[src/rtl/tt_um_sid.sv]
// Three-voice SID-style synthesizer: register file, phase/waveform/ADSR voices,
// state-variable filter, volume mix and an 8-bit PWM audio output.

module sid_voice (
  input  logic        clk,
  input  logic        rst,
  input  logic        tick,
  input  logic        wr_en,
  input  logic [2:0]  wr_addr,
  input  logic [7:0]  wr_data,
  output logic [11:0] vout
);
  typedef enum logic [1:0] {IDLE, ATTACK, DECAY_SUSTAIN, RELEASE} env_state_t;

  logic [15:0] freq, acc, acc_n;
  logic [11:0] pw, wave, saw_w, tri_w, pul_w, noi_w, scaled;
  logic [7:0]  ad, sr, ctrl, env, env_n;
  logic [22:0] lfsr;
  logic [17:0] rate_cnt, rate_cnt_n, period;
  logic [3:0]  rate;
  logic        gate_q, step;
  env_state_t  state, state_n;
  logic        unused;

  assign unused = &{1'b0, ctrl[3:1]};

  always_ff @(posedge clk)
    if (rst) begin
      freq <= '0; pw <= '0; ad <= '0; sr <= '0; ctrl <= '0;
    end else if (wr_en) begin
      case (wr_addr)
        3'd0: freq[7:0]  <= wr_data;
        3'd1: freq[15:8] <= wr_data;
        3'd2: pw[7:0]    <= wr_data;
        3'd3: pw[11:8]   <= wr_data[3:0];
        3'd4: ad         <= wr_data;
        3'd5: sr         <= wr_data;
        3'd6: ctrl       <= wr_data;
        default: ;
      endcase
    end

  assign acc_n = acc + freq;
  assign saw_w = acc[15:4];
  assign tri_w = acc[14:3] ^ {12{acc[15]}};
  assign pul_w = (acc[15:4] >= pw) ? 12'hFFF : 12'h000;
  assign noi_w = lfsr[22:11];

  always_comb begin
    wave = 12'hFFF;
    if (ctrl[4]) wave = wave & tri_w;
    if (ctrl[5]) wave = wave & saw_w;
    if (ctrl[6]) wave = wave & pul_w;
    if (ctrl[7]) wave = wave & noi_w;
    if (ctrl[7:4] == 4'd0) wave = '0;
  end

  // Offset-binary to two's complement: flipping the MSB subtracts 0x800.
  assign scaled = 12'((20'(wave) * 20'(env)) >> 8);
  assign vout   = {~scaled[11], scaled[10:0]};

  always_comb begin
    rate = 4'd0;
    case (state)
      ATTACK:        rate = ad[7:4];
      DECAY_SUSTAIN: rate = ad[3:0];
      RELEASE:       rate = sr[3:0];
      default:       rate = 4'd0;
    endcase
  end

  assign period = 18'd6 << rate;
  assign step   = (rate_cnt == period - 18'd1);

  always_comb begin
    state_n    = state;
    env_n      = env;
    rate_cnt_n = step ? '0 : rate_cnt + 18'd1;
    if (ctrl[0] && !gate_q) begin
      state_n = ATTACK; rate_cnt_n = '0;
    end else if (!ctrl[0] && gate_q) begin
      state_n = RELEASE; rate_cnt_n = '0;
    end else begin
      case (state)
        ATTACK:
          if (env == 8'hFF) begin
            state_n = DECAY_SUSTAIN; rate_cnt_n = '0;
          end else if (step) env_n = env + 8'd1;
        DECAY_SUSTAIN:
          if (step && env > {sr[7:4], sr[7:4]}) env_n = env - 8'd1;
        RELEASE:
          if (env == 8'h00) begin
            state_n = IDLE; rate_cnt_n = '0;
          end else if (step) env_n = env - 8'd1;
        default: rate_cnt_n = '0;
      endcase
    end
  end

  always_ff @(posedge clk)
    if (rst) begin
      acc <= '0; lfsr <= 23'h7FFFF8; env <= '0; state <= IDLE;
      rate_cnt <= '0; gate_q <= 1'b0;
    end else if (tick) begin
      acc <= acc_n;
      if (!acc[11] && acc_n[11]) lfsr <= {lfsr[21:0], lfsr[22] ^ lfsr[17]};
      env      <= env_n;
      state    <= state_n;
      rate_cnt <= rate_cnt_n;
      gate_q   <= ctrl[0];
    end
endmodule

module tt_um_sid (
  input  logic       clk,
  input  logic       rst_n,
  input  logic       ena,
  input  logic [7:0] ui_in,
  input  logic [7:0] uio_in,
  output logic [7:0] uo_out,
  output logic [7:0] uio_out,
  output logic [7:0] uio_oe
);
  localparam int NUM_VOICES = 3;
  localparam int TICK_DIV   = 30;

  // rst_n is an active-high reset despite its name.
  logic        we_q, wr_pend, we_rise, tick;
  logic [1:0]  wr_tgt;
  logic [2:0]  wr_addr;
  logic [7:0]  wr_data, res_route, mode_vol, out_sample, sample_n, pwm_cnt, pwm_smp;
  logic [10:0] fc;
  logic [4:0]  div;
  logic [NUM_VOICES-1:0][11:0] vout;
  logic signed [17:0] lp, bp, hp, bp_n, lp_n;
  logic signed [31:0] f_in, dry, damp, fcoef, vol_s, hp_w, f_out, mix, smp;
  logic        unused;

  assign unused  = &{1'b0, ena, ui_in[6:5], fc[4:0], res_route[3], mode_vol[7]};
  assign we_rise = ui_in[7] & ~we_q;
  assign tick    = (div == 5'(TICK_DIV - 1));

  always_ff @(posedge clk)
    if (rst_n) begin
      we_q <= 1'b0; wr_pend <= 1'b0; wr_tgt <= '0; wr_addr <= '0; wr_data <= '0;
    end else begin
      we_q    <= ui_in[7];
      wr_pend <= we_rise;
      if (we_rise) begin
        wr_tgt <= ui_in[4:3]; wr_addr <= ui_in[2:0]; wr_data <= uio_in;
      end
    end

  always_ff @(posedge clk)
    if (rst_n) begin
      fc <= '0; res_route <= '0; mode_vol <= '0;
    end else if (wr_pend && wr_tgt == 2'd3) begin
      case (wr_addr)
        3'd0: fc[2:0]   <= wr_data[2:0];
        3'd1: fc[10:3]  <= wr_data;
        3'd2: res_route <= wr_data;
        3'd3: mode_vol  <= wr_data;
        default: ;
      endcase
    end

  always_ff @(posedge clk)
    if (rst_n) div <= '0;
    else       div <= tick ? '0 : div + 5'd1;

  for (genvar i = 0; i < NUM_VOICES; i++) begin : g_voice
    sid_voice u_voice (
      .clk    (clk),
      .rst    (rst_n),
      .tick   (tick),
      .wr_en  (wr_pend && (wr_tgt == 2'(i))),
      .wr_addr(wr_addr),
      .wr_data(wr_data),
      .vout   (vout[i])
    );
  end

  function automatic logic signed [17:0] sat18(input logic signed [31:0] x);
    if (x > 32'sd131071)       return 18'sh1FFFF;
    else if (x < -32'sd131072) return 18'sh20000;
    else                       return 18'(x);
  endfunction

  always_comb begin
    f_in = '0;
    dry  = '0;
    for (int i = 0; i < NUM_VOICES; i++)
      if (res_route[i]) f_in = f_in + 32'($signed(vout[i]));
      else              dry  = dry  + 32'($signed(vout[i]));
    damp  = 32'sd16 - $signed({28'd0, res_route[7:4]});
    fcoef = $signed({26'd0, fc[10:5]});
    vol_s = $signed({28'd0, mode_vol[3:0]});
    hp_w  = f_in - 32'(lp) - ((32'(bp) * damp) >>> 3);
    hp    = sat18(hp_w);
    bp_n  = sat18(32'(bp) + ((fcoef * 32'(hp)) >>> 9));
    lp_n  = sat18(32'(lp) + ((fcoef * 32'(bp_n)) >>> 9));
    if (mode_vol[6:4] == 3'b000) f_out = f_in;
    else begin
      f_out = '0;
      if (mode_vol[4]) f_out = f_out + 32'(lp_n);
      if (mode_vol[5]) f_out = f_out + 32'(bp_n);
      if (mode_vol[6]) f_out = f_out + 32'(hp);
    end
    mix = f_out + dry;
    // vol/16 gain plus >>4 to bring the 12-bit voice range to 8 bits
    smp = ((mix * vol_s) >>> 8) + 32'sd128;
    if (smp < 0)               sample_n = 8'h00;
    else if (smp > 32'sd255)   sample_n = 8'hFF;
    else                       sample_n = 8'(smp);
  end

  always_ff @(posedge clk)
    if (rst_n) begin
      lp <= '0; bp <= '0; out_sample <= '0;
    end else if (tick) begin
      lp <= lp_n; bp <= bp_n; out_sample <= sample_n;
    end

  always_ff @(posedge clk)
    if (rst_n) begin
      pwm_cnt <= '0; pwm_smp <= '0;
    end else begin
      pwm_cnt <= pwm_cnt + 8'd1;
      if (pwm_cnt == 8'hFF) pwm_smp <= out_sample;
    end

  assign uo_out  = {7'd0, pwm_cnt < pwm_smp};
  assign uio_out = '0;
  assign uio_oe  = '0;
endmodule

[config.mk]
export PLATFORM = asap7
export DESIGN_NAME = tt_um_sid
export DESIGN_NICKNAME = d
export VERILOG_FILES = /design/src/rtl/tt_um_sid.sv
export SDC_FILE = /design/constraint.sdc
export NUM_CORES = 2
export LEC_CHECK = 0
export BUFFER_PORTS_ARGS = -buffer_cell BUFx4_ASAP7_75t_R
export CAP_MARGIN = 20
export CORE_UTILIZATION = 41
export CORNER = WC
export CTS_BUF_LIST = BUFx16f_ASAP7_75t_R
export DETAILED_ROUTE_END_ITERATION = 8
export PLACE_DENSITY = 0.54
export SETUP_SLACK_MARGIN = 50.0
export SLEW_MARGIN = 5
export SYNTH_ARGS = -nofsm -noshare
export SYNTH_HDL_FRONTEND = slang
export SYNTH_SLANG_ARGS = --single-unit
[constraint.sdc]
# times in ps, capacitances in fF
create_clock -name clk -period 9530 [get_ports clk]
set_input_delay 953 -clock clk [delete_from_list [all_inputs] [get_ports clk]]
set_output_delay 953 -clock clk [all_outputs]
set_load 3 [all_outputs]
==> out/summary.md <==
The run finished with clean final reports. For the data required time at the worst endpoint, the log shows 9638 ps. For this run, the leading register cell type out of synthesis is DFFHQNx1_ASAP7_75t_R. The first global-routing pass estimated 33600 um of wire.

The first TritonRoute pass finished after 4 iterations. The proportion of register bits with asynchronous set or reset after synthesis works out to 0. The die covers 0.00250 mm2. The number of nets at the end of the flow was 8103. The final weighted congestion in routability-driven placement is 0.597. For this design the static power due to leakage is 13.7 uW. The number of I/O port buffers was 16; the minimum period implied by the final worst setup slack was 9164 ps. The HPWL after detailed placement is 17400 um.

The part of the total power dissipated in sequential elements is 0.425, and the final-report hold violation count is 0. Clock tree synthesis selected as its root buffer the cell BUFx16f_ASAP7_75t_R. Share of power burned in combinational logic: 0.224. The clock-pin slew on the worst setup and hold paths was 30 ps; the count of nets left with antenna violations after detail routing was 0.

During I/O placement, the number of pins put on the boundary was 43. The number of warning messages in the yosys log is 1. Internal power comes to 68.6 uW. Measured along the x axis, the die boundary spans 50.0 um.

For the power share of the clock group, the log shows 0.351. The largest individual stage delay along the critical path comes from the cell DFFHQNx2_ASAP7_75t_R. By startpoint and endpoint, the worst setup path is classified as reg2reg. The tools report the count of final max-slew check failures as 0.

The clock passes through at most 3 buffers. The tools report the total length of routed wires as 22300 um. The min-delay analysis places its worst path in the category reg2reg.

The maximum number of pins on one net before global-route repair came out at 85. In the routed layout, each cell is associated on average with a via count of 8.33. The floorplan has 177 rows.

After routing, the total negative slack on setup checks comes to 0 ps. The tool flagged a number of max-cap violations equal to 0. The effective utilization at floorplan was 0.412; the final setup violation count was 0. The peak supply drop was 127 uV; the fraction of the core area covered by cells at the end of the flow was 0.405. In this run the vertical extent of the chip is 50.0 um. For this run, the top clock speed supported by timing is 109 MHz.

Relative to the synthesized area, the layout overhead comes to -1.69%. The setup check on the worst reg-to-reg path leaves a slack of 366 ps. The fraction of final layout cells with drive strength greater than 1 is 0.368, and the remaining design rule violation count is 0.

Dividing the detail-routed wire length by the instance count gives 2.76 um. The startpoint identified for the worst hold timing path is we_q$_SDFF_PP0_. The setup clock skew after layout was 18.6 ps; the DRC violation total after the first TritonRoute iteration was 1473. The critical path starts at g_voice[0].u_voice.acc[14]$_SDFFE_PP0P_. The leftover overflow at the end of global routing is 0, and the number of global-route vias before repair is 59.9k. The post-synthesis average cell area is 0.115 um2. At the later pin of the worst-skew pair, clock insertion delay measures 127 ps. Clock tree synthesis found a total of 451 sinks.

The slew of the pin with the lowest slew margin works out to 262 ps. Setup repair after global routing left no endpoint under its margin. The number of buffers created by CTS was 29; the count of inserted antenna diode cells was 0. Synthesis handed over a netlist of 8195 instances. For this run, the slowest stage of the critical path takes 129 ps. TritonCTS built the clock tree.

For this design the ratio of total power to cell area is 118 mW/mm2. The share of synthesized area occupied by flip-flops and latches is 0.139. Summing over every cut layer, the via total after detailed routing is 67.5k. The post-route clock period utilization works out to 0.962.

In this run the worst path has a maximum fanout of 24. The worst setup path is captured at a flip-flop. The global-route total usage across every layer was 0.104.

The switching part of the total power is 0.249. By instance count, the cell type seen most on the critical path is MAJx2_ASAP7_75t_R. Counting flops and latches in the post-synthesis netlist gives 451. The layout has 11.6k filler cells. The netlist area before placement was 944 um2.

The tools report the headroom to the max-slew limit as 0.180. In this run the critical register-to-register path is launched from g_voice[0].u_voice.acc[14]$_SDFFE_PP0P_. The number of different library cells in the post-synthesis netlist is 57. The tools report the number of buffers inserted for hold repair after clock tree synthesis as 0. STA classifies the critical path startpoint as a flip-flop. The run gives 9272 ps as the data arrival at the endpoint of the critical path. Core box area: 0.00229 mm2. The depth of the CTS H-tree is 1, and the power dissipated by switching net loads is 27.2 uW.
-- registers in the layout (all words and copies together), names as in the netlist, 2 cells and up --
name                      count
g_voice.u_voice.lfsr         69
g_voice.u_voice.rate_cnt     54
g_voice.u_voice.acc          48
g_voice.u_voice.freq         48
g_voice.u_voice.pw           36
g_voice.u_voice.ad           24
g_voice.u_voice.env          24
g_voice.u_voice.sr           24
bp                           18
lp                           18
g_voice.u_voice.ctrl         15
out_sample                    8
pwm_cnt                       8
pwm_smp                       8
wr_data                       8
mode_vol                      7
res_route                     7
fc                            6
g_voice.u_voice.state         6
div                           5
g_voice.u_voice.gate_q        3
wr_addr                       3
wr_tgt                        2
-- synth_stat cells, drive strengths merged, types with 143 or more instances --
library cell    n  area, um2
OA211         388       45.3
XOR2          205       32.9
OAI21         143       16.7
DFFHQN        451        132
NOR2          425       37.2
AO21          407       35.6
OR3           316       27.6
AND2          423       37.1
NAND2         627       54.9
OR2           299       26.2
BUF           757       56.5
AND3          399       35.2
FA            445       90.8
OA21          206       21.0
XNOR2         533       85.6
INV           987       43.2
MAJ           341       44.7
-- cells in the final DEF (no fill, tap or decap), types with 315 or more instances in the layout --
cell type | synthesis | layout
AO21x1_ASAP7_75t_R | 406 | 403
FAx1_ASAP7_75t_R | 445 | 445
AND2x2_ASAP7_75t_R | 421 | 421
OR3x1_ASAP7_75t_R | 316 | 315
XNOR2x2_ASAP7_75t_R | 524 | 524
INVx1_ASAP7_75t_R | 984 | 982
OA211x2_ASAP7_75t_R | 388 | 388
NOR2x1_ASAP7_75t_R | 425 | 425
AND3x1_ASAP7_75t_R | 395 | 393
DFFHQNx1_ASAP7_75t_R | 451 | 438
NAND2x1_ASAP7_75t_R | 626 | 625
MAJx2_ASAP7_75t_R | 341 | 341
-- final timing paths --
| path | depth (start not counted) | to |
|---|---|---|
| min | 1 | wr_pend$_SDFF_PP0_ |
| max reg2reg | 181 | out_sample[5]$_SDFFE_PP0P_ |
| max | 181 | out_sample[5]$_SDFFE_PP0P_ |
| min reg2reg | 1 | wr_pend$_SDFF_PP0_ |
-- repair_timing --
action,in CTS,in global routing
cloned,0,1
endpoints found under the hold margin,0,0
setup buffers,2,21
pin swaps,1,13
resized for setup,1,14
endpoints found under the setup margin,7,8
-- per-stage QoR --
stage                     instance area (um2)  hold slack (ps)  setup WS, ps  total power, uW  std cells
after floorplan                           945             83.5           768             71.8       8217
after global placement                    912             87.0           121             72.3       8027
after detailed placement                  912             89.5          52.7             72.4       8027
after CTS                                 926             78.2          58.1              110       8083
after global routing                      928             83.1          66.8              112       8105
final                                     928             75.2           366              110       8105
-- power groups by stage --
stage,logic (uW),registers (uW),clock network (uW)
floorplan,24.1,47.7,0
global placement,24.3,48.0,0
detailed placement,24.4,48.0,0
CTS,24.4,46.5,39.2
global route,25.1,46.5,40.7
finish,24.6,46.5,38.4
-- worst max-delay path: cells and delay by family, from the launching register on --
kind / cells / cell delay (ps)
AOI/OAI and AO/OA: 32 / 1533
xor gates and xnor gates: 11 / 612
adders and majority gates: 71 / 4086
buffers and inverters: 25 / 856
DFF: 1 / 129
and+or+nand+nor: 42 / 1878
-- cells by family after synthesis --
| group | synth area share |
|---|---|
| other cells | 0.0000463 |
| xor+xnor | 0.126 |
| fa+ha+maj | 0.144 |
| compound gates | 0.216 |
| flops | 0.139 |
| buf+inv | 0.106 |
| simple gates | 0.270 |
-- final cells by class --
type | count | area, um2 | share of cell area
clock buffers | 33 | 10.6 | 0.0114
clock inverters | 21 | 3.62 | 0.00390
inverters | 987 | 43.3 | 0.0467
multi-input cells | 6000 | 713 | 0.768
flip-flops and latches | 451 | 132 | 0.142
well taps | 443 | 12.9 | 0.0139
tie cells | 23 | 1.01 | 0.00108
repair buffers | 147 | 11.8 | 0.0127
-- per-layer routing --
layer  global-route usage  vias to the layer above  wire (um)
M1                      -                    25200          -
M2                  0.259                    39200       9210
M3                  0.219                     3021      11300
M4                 0.0138                      142       1610
M5                0.00845                        0        252
M6                      0                        0          0
M7                      0                        -          0
Note: power is estimated with default switching activity, not from simulation.
